$ cat src/rtl/ddr4_interleave_sched.sv
// ddr4_interleave_sched: shares the single MIG app command port between a row-major
// write stream and a column-major read stream. Two DDR4 regions form a ping-pong
// buffer so one block can be written while the previous block is read back.
module ddr4_interleave_sched #(
  parameter int unsigned ADDR_WIDTH  = 29,
  parameter int unsigned MATRIX_ROW  = 8,
  parameter int unsigned MATRIX_COL  = 8,
  parameter int unsigned BURST_INC   = 8,
  parameter int unsigned RFIFO_DEPTH = 512
) (
  input  logic                  ui_clk,
  input  logic                  ui_clk_sync_rst,
  input  logic                  init_calib_complete,
  input  logic                  app_rdy,
  input  logic                  app_wdf_rdy,
  input  logic                  app_rd_data_valid,
  input  logic [8:0]            wfifo_rcount,
  input  logic [8:0]            rfifo_wcount,
  output logic [ADDR_WIDTH-1:0] app_addr,
  output logic [2:0]            app_cmd,
  output logic                  app_en,
  output logic                  app_wdf_wren,
  output logic                  app_wdf_end,
  output logic                  rfifo_wren,
  output logic                  blk_wr_done,
  output logic                  blk_rd_done,
  output logic [1:0]            buf_valid
);

  localparam int unsigned N      = MATRIX_ROW * MATRIX_COL;
  localparam int unsigned REGION = N * BURST_INC;
  localparam int unsigned RW     = (MATRIX_ROW > 1) ? $clog2(MATRIX_ROW) : 1;
  localparam int unsigned CW     = (MATRIX_COL > 1) ? $clog2(MATRIX_COL) : 1;
  // Outstanding reads never exceed one block: the next block waits for a drain to 0.
  localparam int unsigned OW     = $clog2(N + 1);

  localparam logic [RW-1:0] RowLast = RW'(MATRIX_ROW - 1);
  localparam logic [CW-1:0] ColLast = CW'(MATRIX_COL - 1);

  localparam logic [0:0] StInit = 1'b0;
  localparam logic [0:0] StRun  = 1'b1;

  // Registered state
  logic [0:0]            state_q, state_d;
  logic [RW-1:0]         wr_r_q, wr_r_d;
  logic [CW-1:0]         wr_c_q, wr_c_d;
  logic                  wsel_q, wsel_d;
  logic [RW-1:0]         rd_r_q, rd_r_d;
  logic [CW-1:0]         rd_c_q, rd_c_d;
  logic                  rsel_q, rsel_d;
  logic                  rd_all_q, rd_all_d;
  logic [OW-1:0]         outstanding_q, outstanding_d;
  logic                  prio_rd_q, prio_rd_d;
  logic [1:0]            buf_valid_q, buf_valid_d;
  logic                  blk_wr_done_q;
  logic                  blk_rd_done_q;
  logic [ADDR_WIDTH-1:0] last_addr_q;

  // Decode / arbitration signals
  logic                  running;
  logic                  wr_elig, rd_elig;
  logic                  wr_grant, rd_grant;
  logic                  wr_last, rd_last;
  logic                  rd_release;
  logic [31:0]           rd_occ;
  logic [31:0]           wr_off, rd_off;
  logic [ADDR_WIDTH-1:0] wr_addr, rd_addr;

  // Command addresses derived from the current counters and region selects.
  always_comb begin
    wr_off = (32'(wr_r_q) * MATRIX_COL + 32'(wr_c_q)) * BURST_INC;
    if (wsel_q) wr_off = wr_off + REGION;
    rd_off = (32'(rd_r_q) * MATRIX_COL + 32'(rd_c_q)) * BURST_INC;
    if (rsel_q) rd_off = rd_off + REGION;
    wr_addr = ADDR_WIDTH'(wr_off);
    rd_addr = ADDR_WIDTH'(rd_off);
  end

  // Eligibility and round-robin arbitration between the two streams.
  always_comb begin
    running  = (state_q == StRun);
    wr_last  = (wr_r_q == RowLast) && (wr_c_q == ColLast);
    rd_last  = (rd_r_q == RowLast) && (rd_c_q == ColLast);
    // Keep room in the read FIFO for everything already requested but not returned.
    rd_occ   = 32'(rfifo_wcount) + 32'(outstanding_q);
    wr_elig  = running && !buf_valid_q[wsel_q] && (wfifo_rcount != 9'd0) &&
               app_rdy && app_wdf_rdy;
    rd_elig  = running && buf_valid_q[rsel_q] && !rd_all_q && app_rdy &&
               (rd_occ < (RFIFO_DEPTH - 2));
    // prio_rd_q is set when the read side lost the previous contested cycle.
    wr_grant = wr_elig && (!rd_elig || !prio_rd_q);
    rd_grant = rd_elig && (!wr_elig || prio_rd_q);
    rd_release = rd_all_q && (outstanding_q == '0);
  end

  // Next-state logic for the FSM, counters, outstanding tracker and buffer flags.
  always_comb begin
    state_d       = state_q;
    wr_r_d        = wr_r_q;
    wr_c_d        = wr_c_q;
    wsel_d        = wsel_q;
    rd_r_d        = rd_r_q;
    rd_c_d        = rd_c_q;
    rsel_d        = rsel_q;
    rd_all_d      = rd_all_q;
    outstanding_d = outstanding_q;
    prio_rd_d     = prio_rd_q;
    buf_valid_d   = buf_valid_q;

    case (state_q)
      StInit:  if (init_calib_complete) state_d = StRun;
      default: if (!init_calib_complete) state_d = StInit;
    endcase

    if (wr_elig && rd_elig) prio_rd_d = wr_grant;

    // Write side walks the block row-major: column first.
    if (wr_grant) begin
      if (wr_last) begin
        wr_r_d              = '0;
        wr_c_d              = '0;
        wsel_d              = !wsel_q;
        buf_valid_d[wsel_q] = 1'b1;
      end else if (wr_c_q == ColLast) begin
        wr_c_d = '0;
        wr_r_d = wr_r_q + 1'b1;
      end else begin
        wr_c_d = wr_c_q + 1'b1;
      end
    end

    // Read side walks the block column-major: row first.
    if (rd_grant) begin
      if (rd_last) begin
        rd_r_d   = '0;
        rd_c_d   = '0;
        rd_all_d = 1'b1;
      end else if (rd_r_q == RowLast) begin
        rd_r_d = '0;
        rd_c_d = rd_c_q + 1'b1;
      end else begin
        rd_r_d = rd_r_q + 1'b1;
      end
    end

    // Issue and return in the same cycle cancel; returns never drive it below 0.
    if (rd_grant && !app_rd_data_valid) begin
      outstanding_d = outstanding_q + 1'b1;
    end else if (!rd_grant && app_rd_data_valid && (outstanding_q != '0)) begin
      outstanding_d = outstanding_q - 1'b1;
    end

    // Release targets rsel while a completing write targets wsel: never the same region.
    if (rd_release) begin
      buf_valid_d[rsel_q] = 1'b0;
      rsel_d              = !rsel_q;
      rd_all_d            = 1'b0;
    end
  end

  // State registers.
  always_ff @(posedge ui_clk or posedge ui_clk_sync_rst) begin
    if (ui_clk_sync_rst) begin
      state_q       <= StInit;
      wr_r_q        <= '0;
      wr_c_q        <= '0;
      wsel_q        <= 1'b0;
      rd_r_q        <= '0;
      rd_c_q        <= '0;
      rsel_q        <= 1'b0;
      rd_all_q      <= 1'b0;
      outstanding_q <= '0;
      prio_rd_q     <= 1'b0;
      buf_valid_q   <= 2'b00;
      blk_wr_done_q <= 1'b0;
      blk_rd_done_q <= 1'b0;
      last_addr_q   <= '0;
    end else begin
      state_q       <= state_d;
      wr_r_q        <= wr_r_d;
      wr_c_q        <= wr_c_d;
      wsel_q        <= wsel_d;
      rd_r_q        <= rd_r_d;
      rd_c_q        <= rd_c_d;
      rsel_q        <= rsel_d;
      rd_all_q      <= rd_all_d;
      outstanding_q <= outstanding_d;
      prio_rd_q     <= prio_rd_d;
      buf_valid_q   <= buf_valid_d;
      blk_wr_done_q <= wr_grant && wr_last;
      blk_rd_done_q <= rd_release;
      last_addr_q   <= app_addr;
    end
  end

  // Strobes are accepted in the cycle they are driven; address holds when idle.
  always_comb begin
    app_en       = wr_grant || rd_grant;
    app_cmd      = rd_grant ? 3'b001 : 3'b000;
    app_wdf_wren = wr_grant;
    app_wdf_end  = wr_grant;
    if (wr_grant)      app_addr = wr_addr;
    else if (rd_grant) app_addr = rd_addr;
    else               app_addr = last_addr_q;
    rfifo_wren   = app_rd_data_valid;
    blk_wr_done  = blk_wr_done_q;
    blk_rd_done  = blk_rd_done_q;
    buf_valid    = buf_valid_q;
  end

endmodule

$ cat config.mk
export PLATFORM = ihp-sg13g2
export DESIGN_NAME = ddr4_interleave_sched
export DESIGN_NICKNAME = d
export VERILOG_FILES = /design/src/rtl/ddr4_interleave_sched.sv
export SDC_FILE = /design/constraint.sdc
export NUM_CORES = 1
export LEC_CHECK = 0
export BUFFER_PORTS_ARGS = -buffer_cell sg13g2_buf_2
export CAP_MARGIN = 40
export CORE_UTILIZATION = 53
export CTS_CLUSTER_SIZE = 4
export DETAILED_ROUTE_END_ITERATION = 10
export PLACE_DENSITY = 0.79
export SKIP_LAST_GASP = 1
export SYNTH_ARGS = -nofsm -noshare
export SYNTH_HDL_FRONTEND = slang
export SYNTH_SLANG_ARGS = --single-unit
$ cat constraint.sdc
create_clock -name ui_clk -period 3 [get_ports ui_clk]
set_input_delay 0.6 -clock ui_clk [delete_from_list [all_inputs] [get_ports ui_clk]]
set_output_delay 0.6 -clock ui_clk [all_outputs]
set_load 0.01 [all_outputs]
* Yosys cells after proc, flatten, opt, wreduce, memory -nomap -nowiden
Cells that the tools add are included.
** Word-level totals
- Memories :: 0
- Bits in latches :: 0
- Bits in read-only memories :: 0
- RAM bits :: 0
- Flip-flop bits (word level) :: 57
- Input bits :: 24
** Operators by class
- Bitwise logic cells :: 3
- Reductions and logical operators :: 44
- Equality and inequality tests :: 4
- Div/mod/pow operators :: 0
- $lt $le $gt $ge :: 5
- $mul :: 0
- Shift operators :: 0
- Multiplexer cells :: 30
- $add $sub $neg :: 11
** Operators by type and width (number)
- $mux 29 :: 2
- $mux 3 :: 8
- $add 10x10->11 const B :: 2
- $mux 11 :: 2
- $logic_and 1x1->1 :: 20
- $add 6x3->7 :: 2
- $mux 7 :: 2
- $add 3x1->3 const B :: 4
- $eq 3x3->1 const B :: 4
- $mux 1 :: 11
- $add 9x7->10 :: 1
- $lt 10x9->1 const B :: 1
- $reduce_bool 2->1 :: 5
- $logic_not 1->1 :: 9
- $reduce_bool 9->1 :: 1
- $reduce_and 2->1 :: 4
- $add 7x1->7 const B :: 1
- $logic_not 7->1 :: 1
- $reduce_bool 7->1 :: 1
- $sub 7x1->7 const B :: 1
- $mux 2 :: 3
- $lt 1x2->1 const B :: 2
- $logic_or 1x1->1 :: 3
- $and 2x2->2 :: 1
- other kinds (4) :: 6

* Longest topological paths before layout
Gate-level depths: netlist (run 1).
- Depth in word-level cells :: 15
- Depth in mapped cells :: 12
- Mapped depth without buffers :: 9

* Worst setup path before layout (run 1)
Ideal clock, no wire load.
- Kind :: input port to output port
- Start point :: in rfifo_wcount[1]
- End point :: out app_addr[5]
- Slack :: 477 ps
- Data arrival time :: 1923 ps
- Path buffers :: 1
- Stages :: 9
- Cell sequence :: a22oi_1 > o21ai_1 > nand3_1 > nand4_1 > nand4_1 > a221oi_1 > buf_8 > nor2_1 > a221oi_1
** Between the ends
- Word-level cells in the longest chain between the ends :: 7
** Ends and longest elaborated chain
- start: declaration :: line 18 : input logic [8:0] rfifo_wcount,
- $add 9x7->10 (*) :: line 85 : rd_occ = 32'(rfifo_wcount) + 32'(outstanding_q);
- $lt 10x9->1 (*) :: line 89 : (rd_occ < (RFIFO_DEPTH - 2));
- $logic_and 1x1->1 (*) :: line 88 : rd_elig = running && buf_valid_q[rsel_q] && !rd_all_q && app_rdy &&
- $logic_not 1->1 :: line 91 : wr_grant = wr_elig && (!rd_elig || !prio_rd_q);
- $logic_or 1x1->1 :: line 91
- $logic_and 1x1->1 :: line 91
- $mux 29 (*) :: line 202 : if (wr_grant) app_addr = wr_addr;
- end: declaration :: line 19 : output logic [ADDR_WIDTH-1:0] app_addr,
Every way passes the cells marked *; elsewhere a longest branch is shown, timed or not.

* Worst setup path after layout (run 1)
- Start point :: in rfifo_wcount[1]
- End point :: out app_addr[6]
Same word-level chain as after synthesis.

==> results.json, run 1 <==
{
  "drc": 0,
  "cts_root_buf": "buf_4",
  "cts_buffers": 17,
  "criticalPathCategory": "in -> out",
  "slew_headroom_pct": 85.5,
  "min_to": "last_addr_q[12]$_DFF_PP0_",
  "cp-start-kind": "input port",
  "core_area_sq_um": 9210,
  "r2r_cells": 12,
  "grt_pass1_vias": 2349,
  "via_count": 2198,
  "final_common_cell": "buf_2",
  "slew_violations": 0,
  "cp.buffers_inverters": 5,
  "worstReg2RegStart": "outstanding_q[1]$_DFFE_PP0P_",
  "final_hold_viol_count": 0,
  "drv_fanout": 1,
  "cp.required_ns": 2.40,
  "drive_above_1_share_pct": 22.4,
  "status": "finished, violations left",
  "dr.first_iter.drc_count": 95,
  "cp_max_fo": 7,
  "max_freq_mhz": 356,
  "slowest_stage": "nand4_1",
  "yosys.area.top_type": "dfrbpq_1",
  "holdCritPathClass": "reg -> reg",
  "fin_crit_sh_pct": 93.7,
  "dr.pass1.iters": 4,
  "rows": 25,
  "grt_max_degree": 17,
  "crit_path_end_kind": "output pin",
  "final_antenna_net_count": 0,
  "period_needed_ns": 2.81,
  "stdcell_count": 375,
  "postCtsSetupRepairBufs": 0,
  "worst_pin_slew_ns": 0.363,
  "hpwl_mm": 7.02,
  "cpMostUsedCell": "buf_2",
  "final_cell_mix": "buf_2 (63), dfrbpq_1 (57), and2_1 (29)",
  "fin_skew_ns": 0.00621,
  "drt-metal2-wl_mm": 5.36,
  "power_density_nw_per_um2": 396,
  "wl_metal4_microns": 179,
  "crit_family": "buffers and inverters",
  "clock_latency_ns": 0.33,
  "clockBufferDepth": 2,
  "io_buffers": 61,
  "arrival_ns": 2.21,
  "wl_per_cell_microns": 24.1,
  "drt-total-wl_mm": 9.04,
  "clk_pin_slew_ns": 0.03,
  "htree_levels": 4,
  "syn_inst": 281,
  "grt_overflow": 0,
  "ys_types": 30,
  "cts-resized-gates": 0,
  "cpPeakStageDelay_ns": 0.19,
  "place_inst": 350,
  "initial_core_util_pct": 55.2,
  "r2r_slack_ns": 0.74,
  "synthTopCellsByArea": "dfrbpq_1 (55%), xnor2_1 (6.0%), and2_1 (5.2%)",
  "area_growth_pct": 19.4,
  "yosysTopAreaCellShare_pct": 54.9,
  "violations": "fanout limit",
  "yosys_warnings": 1,
  "setup_viol": 0,
  "die_h_microns": 133,
  "hp-start": "last_addr_q[12]$_DFF_PP0_",
  "holdPathStages": 1,
  "grt_use_total_pct": 7.43,
  "antenna_cells": 0,
  "antenna_found_initial": 0,
  "tap_cells": 0,
  "setup_ws_ns": 0.189,
  "gp_congestion": 0.491,
  "vias_per_cell": 5.86,
  "die_x_microns": 133,
  "vdd_drop_max_mv": 2.87,
  "cp_cell_sequence": "buf_2, a22oi_1, o21ai_1, buf_2, nand3_1, nand4_1, nand4_1, a221oi_1, buf_1, buf_2, nand2_1, o21ai_1, buf_2",
  "ys_ff_latch": 57,
  "netlist_area_sq_um": 5080,
  "crit-reg2reg-capture": "outstanding_q[2]$_DFFE_PP0P_",
  "clock-sinks": 57,
  "grt_pass1_wl_mm": 14.5,
  "ys_seq_area_share_pct": 54.9,
  "final_nets": 394,
  "ioPinCount": 64,
  "die-area_sq_um": 17700,
  "post-place-ws_ns": 0.122,
  "avgSynthCellArea_sq_um": 18.1,
  "leakagePower_nw": 231,
  "holdBufCountCts": 0,
  "hold_slack_ns": 0.271,
  "wl_metal3_mm": 3.50,
  "fillCellCount": 468,
  "cap_violations": 0,
  "tritoncts": "done"
}
[per-stage QoR]
stage               TNS, ns  instance area [sq um]  utilization [%]  total power [mW]
CTS                       0                   6060             65.8              2.41
global placement          0                   5630             61.1              1.76
floorplan                 0                   5090                -              1.64
global route        -0.0149                   6070             65.9              2.52
detailed placement        0                   5630             61.1              1.78
finish                    0                   6070             65.9              2.40
[flip-flops by register name, indices dropped and copies added, names as in the netlist, 2 cells and up]
| signal | flops |
|---|---|
| outstanding_q | 7 |
| buf_valid | 2 |
| rd_c_q | 3 |
| last_addr_q | 29 |
| wr_r_q | 3 |
| wr_c_q | 3 |
| rd_r_q | 3 |
[final cells by class]
class / count / area (sq um) / share of cell area, %
Timing Repair Buffer: 85 / 731 / 12.1
Sequential cell: 57 / 2790 / 46.0
Tie cell: 2 / 14.5 / 0.239
Clock inverter: 7 / 38.1 / 0.628
Clock buffer: 17 / 392 / 6.46
Inverter: 22 / 122 / 2.00
Multi-Input combinational cell: 185 / 1980 / 32.6
[layer usage]
layer | share of wire, % | up-vias | global-route usage (%)
Metal1 | - | 1173 | -
Metal2 | 59 | 985 | 19.9
Metal3 | 39 | 40 | 10.9
Metal5 | 0 | - | 0
Metal4 | 2.0 | 0 | 0
[power breakdown]
part,internal [mW],switching [mW]
registers,1.21,0.0968
clock network,0.407,0.219
logic,0.213,0.249
total,1.83,0.565
[cells in the mapped netlist (all sizes together)]
| library cell | count |
|---|---|
| and3 | 4 |
| and2 | 29 |
| or2 | 4 |
| mux2 | 9 |
| a21o | 3 |
| tielo | 1 |
| a221oi | 5 |
| nor2 | 18 |
| and4 | 3 |
| or4 | 2 |
| inv | 22 |
| nand2 | 10 |
| nor2b | 5 |
| nand3 | 10 |
| nand4 | 5 |
| nor4 | 4 |
| xnor2 | 21 |
| nor3 | 8 |
| xor2 | 5 |
| o21ai | 16 |
| a21oi | 9 |
| dfrbpq | 57 |
| buf | 16 |
| a22oi | 9 |
| nand2b | 6 |
[logic make-up after synthesis]
kind of cell | after synthesis | synth area share, %
muxes | 9 | 3.21
xor gates and xnor gates | 26 | 7.43
AOI/OAI and AO/OA | 42 | 8.56
DFF | 57 | 54.9
other | 1 | 0.143
and+or+nand+nor | 108 | 19.7
buffers and inverters | 38 | 6.00
[worst max-delay path by stage]
stage                                 startpoint           to  slack [ns]  cells past startpoint
CTS                              rfifo_wcount[1]  app_addr[6]        0.12                     12
finish                           rfifo_wcount[1]  app_addr[6]        0.19                     13
detailed placement               rfifo_wcount[1]  app_addr[6]        0.12                     12
floorplan                        rfifo_wcount[1]  app_addr[5]        0.48                      9
global placement                 rfifo_wcount[1]  app_addr[6]        0.19                     12
global route        outstanding_q[1]$_DFFE_PP0P_  app_addr[9]       -0.01                     11
No activity file was read; power rests on OpenSTA's default activity.
==> inputs of run 2 (changes only) <==
--- a/config.mk
+++ b/config.mk
@@ -6,11 +6,12 @@
 export NUM_CORES = 1
 export LEC_CHECK = 0
 export BUFFER_PORTS_ARGS = -buffer_cell sg13g2_buf_2
-export CAP_MARGIN = 40
+export CAP_MARGIN = 30
 export CORE_UTILIZATION = 53
 export CTS_CLUSTER_SIZE = 4
 export DETAILED_ROUTE_END_ITERATION = 10
 export PLACE_DENSITY = 0.79
+export SETUP_SLACK_MARGIN = 0.1
 export SKIP_LAST_GASP = 1
 export SYNTH_ARGS = -nofsm -noshare
 export SYNTH_HDL_FRONTEND = slang
==> constraint.sdc (replaced) <==
create_clock -name ui_clk -period 2.72 [get_ports ui_clk]
set_input_delay 0.544 -clock ui_clk [delete_from_list [all_inputs] [get_ports ui_clk]]
set_output_delay 0.544 -clock ui_clk [all_outputs]
set_load 0.01 [all_outputs]
==> run 2 against run 1 <==
  * The flow still finishes with violations (fanout limit)
  * Via count is 5.0% higher
  * Sequential power is 9.9% higher
  * Final area is 4.7% higher
  * Register-to-register slack better by 0.03 ns
  * Total power is 13% higher
  * Final cell count is 5.6% higher
  * Highest routed layer unchanged
==> results.json, run 2 (synthesis results as in run 1) <==
{
  "fillCellCount": 432,
  "finalPower_mw": 2.72,
  "tap_cells": 0,
  "crit_path_end_kind": "output pin",
  "initial_core_util_pct": 55.2,
  "violations": "fanout limit",
  "rsz0062_at_grt": "true",
  "cts_buffers": 17,
  "criticalPathCategory": "in -> out",
  "worst_pin_slew_ns": 0.245,
  "cp.required_ns": 2.18,
  "wl_per_cell_microns": 23.3,
  "setup_viol": 0,
  "drive_above_1_share_pct": 24.2,
  "largest_register_ffs": 29,
  "largestRegisters": "last_addr_q (29), outstanding_q (7)",
  "grt_overflow": 0,
  "maxUsedRoutingLayer": "Metal4",
  "grt_pass1_vias": 2234,
  "hpwl_mm": 7.00,
  "area_growth_pct": 25.0,
  "cp_max_fo": 4,
  "dr.first_iter.drc_count": 167,
  "die-area_sq_um": 17700,
  "cts_root_buf": "buf_4",
  "grt_max_degree": 17,
  "htree_levels": 4,
  "vias_per_cell": 5.83,
  "die_h_microns": 133,
  "max_freq_mhz": 383,
  "drv_fanout": 1,
  "fin_crit_sh_pct": 96.1,
  "power_density_nw_per_um2": 429,
  "clock_latency_ns": 0.33,
  "die_x_microns": 133,
  "final_cell_mix": "buf_2 (66), dfrbpq_1 (55), buf_1 (34)",
  "rows": 25,
  "dr.pass1.iters": 4,
  "holdBufCountCts": 0,
  "period_needed_ns": 2.61,
  "regMostFlops": "last_addr_q",
  "gp_congestion": 0.492,
  "ioPinCount": 64,
  "clockBufferDepth": 2,
  "slew_headroom_pct": 90.2,
  "grt_use_total_pct": 7.23,
  "final_common_cell": "buf_2",
  "antenna_cells": 0,
  "drt-metal2-wl_mm": 5.27,
  "hold_slack_ns": 0.270,
  "core_area_sq_um": 9210,
  "via_count": 2308,
  "antenna_found_initial": 0,
  "drt-total-wl_mm": 9.23,
  "tritoncts": "done",
  "drc": 0,
  "grt_pass1_wl_mm": 13.9,
  "vdd_drop_max_mv": 7.28,
  "arrival_ns": 2.07,
  "cap_violations": 0,
  "clock-sinks": 57,
  "status": "finished, violations left",
  "placed_cell_area_sq_um": 5640,
  "holdCritPathClass": "reg -> reg",
  "final_nets": 415,
  "stdcell_area_sq_um": 6350,
  "cp-start-kind": "input port",
  "leakagePower_nw": 224,
  "clk_pin_slew_ns": 0.03,
  "final_hold_viol_count": 0,
  "fin_skew_ns": 0.00416,
  "final_antenna_net_count": 0,
  "slew_violations": 0,
  "io_buffers": 61,
  "wl_metal4_microns": 431,
  "r2r_slack_ns": 0.77,
  "wl_metal3_mm": 3.53
}
run 2: cell count changes in the layout (fill, tap and decap cells not counted):
cell | previous run | this run
buf_1 | 22 | 34
buf_16 | 0 | 1
buf_2 | 63 | 66
buf_8 | 16 | 21
dfrbpq_1 | 57 | 55
dfrbpq_2 | 0 | 2
nand2_1 | 10 | 9
nand2_2 | 0 | 1
run 2: timing repair:
action | 4_1_cts | 5_1_grt
gates resized for setup | 2 | 18
setup buffers | 0 | 21
endpoints found under the setup margin | 18 | 29
pin swaps | 1 | 25
run 2: metal layers:
metal / track usage (%) / up-vias
Metal5: 0 / -
Metal4: 0.561 / 0
Metal3: 10.4 / 73
Metal2: 19.1 / 1017
Metal1: - / 1218
run 2: cell type report:
cell class / count / area (sq um) / area share (%)
sequential: 57 / 2800 / 44.0
clock buffer: 17 / 392 / 6.17
clock inverter: 7 / 38.1 / 0.600
timing repair buffer: 106 / 1010 / 15.9
multi-input combinational: 185 / 1980 / 31.2
inverter: 22 / 122 / 1.91
tie: 2 / 14.5 / 0.229
run 2: worst paths after layout:
check,startpoint,to,cells past startpoint
setup / recovery,rfifo_wcount[1],app_addr[4],13
hold / removal,last_addr_q[25]$_DFF_PP0_,last_addr_q[25]$_DFF_PP0_,1
setup reg to reg,outstanding_q[1]$_DFFE_PP0P_,wr_r_q[2]$_DFFE_PP0P_,12
hold reg to reg,last_addr_q[25]$_DFF_PP0_,last_addr_q[25]$_DFF_PP0_,1
max in group asynchronous,ui_clk_sync_rst,outstanding_q[3]$_DFFE_PP0P_,5
min in group asynchronous,ui_clk_sync_rst,last_addr_q[16]$_DFF_PP0_,2
run 2: worst max-delay path, stage by stage:
cell      delay, ns
buf_16         0.06
a22oi_1        0.08
o21ai_1        0.10
buf_2          0.10
and3_1         0.08
o21ai_1        0.13
nand4_1        0.20
a221oi_1       0.24
buf_2          0.17
buf_8          0.09
a22oi_1        0.08
o21ai_1        0.07
buf_2          0.12
run 2: report_power, final:
group / internal [mW] / switching, mW / total, mW
Clock: 0.449 / 0.241 / 0.690
Sequential: 1.34 / 0.0971 / 1.44
Combinational: 0.289 / 0.304 / 0.593
run 2: per-stage QoR:
| step | setup slack (ns) | util [%] | std cells | TNS, ns |
|---|---|---|---|---|
| final | 0.107 | 69.0 | 396 | 0 |
| after global routing | -0.0597 | 69.0 | 396 | -0.233 |
| after CTS | 0.102 | 66.0 | 375 | 0 |
| after detailed placement | 0.101 | 61.3 | 351 | 0 |
| after global placement | 0.128 | 61.3 | 351 | 0 |
| after floorplan | 0.309 | - | 282 | 0 |
==> inputs of run 3 (changes only) <==
--- a/config.mk
+++ b/config.mk
@@ -5,12 +5,13 @@
 export SDC_FILE = /design/constraint.sdc
 export NUM_CORES = 1
 export LEC_CHECK = 0
+export ABC_AREA = 1
 export BUFFER_PORTS_ARGS = -buffer_cell sg13g2_buf_2
 export CAP_MARGIN = 30
-export CORE_UTILIZATION = 53
+export CORE_UTILIZATION = 49
 export CTS_CLUSTER_SIZE = 4
 export DETAILED_ROUTE_END_ITERATION = 10
-export PLACE_DENSITY = 0.79
+export PLACE_DENSITY = 0.78
 export SETUP_SLACK_MARGIN = 0.1
 export SKIP_LAST_GASP = 1
 export SYNTH_ARGS = -nofsm -noshare
==> constraint.sdc (replaced) <==
create_clock -name ui_clk -period 2.3 [get_ports ui_clk]
set_input_delay 0.46 -clock ui_clk [delete_from_list [all_inputs] [get_ports ui_clk]]
set_output_delay 0.46 -clock ui_clk [all_outputs]
set_load 0.01 [all_outputs]
==> run 3 against run 2 <==
  * The run ends with fanout limit, setup timing unresolved
  * Flip-flop and latch count stayed put
  * Utilization is 7.6 points higher
  * Sequential power grew 15%
  * Die area rose by 1.8%
  * Clock-buffer cell count unchanged
  * First-iteration DRC count up 2.4%
  * Global-route usage grew 0.71 points
  * Clock skew fell by 0.00094 ns
  * Sequential share of layout area fell by 4.8 points
  * Hold slack lost 0.044 ns
  * Largest cell class unchanged
  * Largest power group unchanged
  * Highest routed layer unchanged
==> results.json, run 3 <==
{
  "cpMostUsedCell": "nand2_2",
  "drt-total-wl_mm": 10.6,
  "cts_root_buf": "buf_4",
  "period_needed_ns": 2.52,
  "clockBufferDepth": 2,
  "final_antenna_net_count": 0,
  "grt_pass1_vias": 2457,
  "criticalPathCategory": "reg -> out",
  "largestRegisters": "last_addr_q (29), outstanding_q (7)",
  "final_core_util_pct": 76.6,
  "cp.required_ns": 1.84,
  "clock-sinks": 57,
  "die-area_sq_um": 18000,
  "worst_pin_slew_ns": 0.249,
  "antenna_cells": 0,
  "fin_crit_sh_pct": 110,
  "ys_types": 24,
  "leakagePower_nw": 197,
  "slowest_stage": "a221oi_1",
  "cp_cell_sequence": "buf_1, nand2_1, nand2_2, nand2_2, nand2_2, nand2_2, nand2_2, nand2_2, nand2_2, nand2_2, nand3_1, nand2_1, nand2_2, nand3_1, buf_8, inv_8, nor2_2, buf_1, a221oi_1, buf_2",
  "netlist_area_sq_um": 4820,
  "core_area_sq_um": 9300,
  "cpPeakStageDelay_ns": 0.21,
  "status": "finished, violations left",
  "yosys.area.top_type": "dfrbpq_1",
  "avgSynthCellArea_sq_um": 17.1,
  "io_buffers": 61,
  "hpwl_mm": 7.22,
  "slew_violations": 0,
  "wl_per_cell_microns": 21.9,
  "tap_cells": 0,
  "largest_register_ffs": 29,
  "yosysTopAreaCellShare_pct": 58.0,
  "cap_violations": 0,
  "via_count": 2507,
  "drc": 0,
  "hold_slack_ns": 0.225,
  "grt_overflow": 0,
  "yosys_warnings": 1,
  "final_nets": 501,
  "arrival_ns": 2.06,
  "gp_congestion": 0.545,
  "ff_latch_area_sq_um": 2800,
  "ys_seq_area_share_pct": 58.0,
  "final_hold_viol_count": 0,
  "dr.first_iter.drc_count": 171,
  "dr.pass1.iters": 4,
  "grt_max_degree": 17,
  "setup_viol": 34,
  "antenna_found_initial": 0,
  "wl_metal4_microns": 435,
  "synthTopCellsByArea": "dfrbpq_1 (58%), xnor2_1 (5.4%), nand2_1 (5.1%)",
  "yosys-top-cells-count": "dfrbpq_1 (57), nand2_1 (34), inv_1 (31)",
  "multi_input_area_sq_um": 1930,
  "vdd_drop_max_mv": 5.35,
  "fillCellCount": 390,
  "cp-start-kind": "register",
  "wl_metal3_mm": 4.11,
  "clock_latency_ns": 0.32,
  "power_density_nw_per_um2": 480,
  "yosysMostFrequentCell": "dfrbpq_1",
  "rows": 25,
  "ys_ff_latch": 57,
  "clk_pin_slew_ns": 0.03,
  "rsz0062_at_grt": "true",
  "regMostFlops": "last_addr_q",
  "holdBufCountCts": 0,
  "drt-metal2-wl_mm": 6.04,
  "ys.flop_type": "dfrbpq_1",
  "final_common_cell": "buf_1",
  "drv_fanout": 1,
  "initial_core_util_pct": 51.8,
  "slew_headroom_pct": 90.1,
  "violations": "fanout limit, setup timing",
  "cp_max_fo": 7,
  "drive_above_1_share_pct": 33.6,
  "post-place-ws_ns": -0.257,
  "maxUsedRoutingLayer": "Metal4",
  "htree_levels": 4,
  "area_growth_pct": 47.9,
  "grt_pass1_wl_mm": 15.8,
  "die_x_microns": 134,
  "die_h_microns": 134,
  "tritoncts": "done",
  "holdCritPathClass": "in -> reg",
  "final_cell_mix": "buf_1 (106), buf_2 (65), dfrbpq_1 (55)",
  "cts_buffers": 17,
  "grt_use_total_pct": 7.94,
  "fin_skew_ns": 0.00323,
  "syn_inst": 281,
  "setup_ws_ns": -0.225,
  "max_freq_mhz": 396,
  "crit_path_end_kind": "output pin",
  "ioPinCount": 64,
  "vias_per_cell": 5.20
}
-- run 3: changes by cell type in the layout (fill, tap and decap cells not counted), moves of 9 or more --
cell and delta:
and2_1 -29, buf_1 +72, mux2_1 -9, nand2_1 +20, nand2_2 +14, nor2_2 +15
nor2b_2 +24
-- run 3: routing by layer --
metal   global-route usage (%)  up-vias
Metal5                       0        -
Metal4                  0.0785        0
Metal3                    11.6       69
Metal2                    21.2     1101
Metal1                       -     1337
-- run 3: kinds of logic after synthesis --
family | share of synthesized area [%]
other | 0.151
xor gates and xnor gates | 7.84
AOI/OAI and AO/OA | 5.95
DFF | 58.0
buffers and inverters | 5.31
and+or+nand+nor | 22.8
-- run 3: layout make-up --
cell class                 count  share of cell area, %
clock buffer                  17                   5.50
clock inverter                 7                  0.535
timing repair buffer         184                   24.5
inverter                      33                   2.85
tie                            2                  0.204
sequential                    57                   39.3
multi-input combinational    182                   27.2
-- run 3: final timing paths --
path / endpoint / slack, ns / from / cells after the start
max: app_addr[8] / -0.22 / outstanding_q[2]$_DFFE_PP0P_ / 20
min: running$_DFF_PP0_ / 0.23 / init_calib_complete / 1
max reg2reg: last_addr_q[4]$_DFF_PP0_ / -0.16 / outstanding_q[1]$_DFFE_PP0P_ / 30
min reg2reg: last_addr_q[24]$_DFF_PP0_ / 0.28 / last_addr_q[24]$_DFF_PP0_ / 1
max in group asynchronous: rd_c_q[2]$_DFFE_PP0P_ / 1.26 / ui_clk_sync_rst / 4
min in group asynchronous: rd_c_q[1]$_DFFE_PP0P_ / 0.49 / ui_clk_sync_rst / 2
-- run 3: critical path: cells and delay by family (launching register included) --
kind	cells	cell delay, ns
compound gates	1	0.21
buf+inv	5	0.54
flops	1	0.19
simple gates	14	0.83
-- run 3: per-stage QoR --
step | instance area, sq um | instances | TNS (ns) | power [mW]
5_1_grt | 7120 | 482 | -11.07 | 3.59
3_5_place_dp | 5870 | 401 | -6.59 | 2.38
6_report | 7120 | 482 | -3.74 | 3.42
3_3_place_gp | 5870 | 401 | -3.91 | 2.35
2_1_floorplan | 4840 | 282 | 0 | 2.11
4_1_cts | 6810 | 462 | -2.84 | 3.35
-- run 3: report_power, final --
part	total [mW]	switching (mW)	internal [mW]
logic	0.933	0.475	0.458
clock network	0.822	0.291	0.531
registers	1.66	0.0875	1.57
-- run 3: timing repair --
action | CTS | global route
setup endpoints to repair | 42 | 50
resized for setup | 45 | 30
hold endpoints to repair | 0 | 0
pin swaps | 14 | 20
gates cloned | 0 | 0
setup buffers | 37 | 20
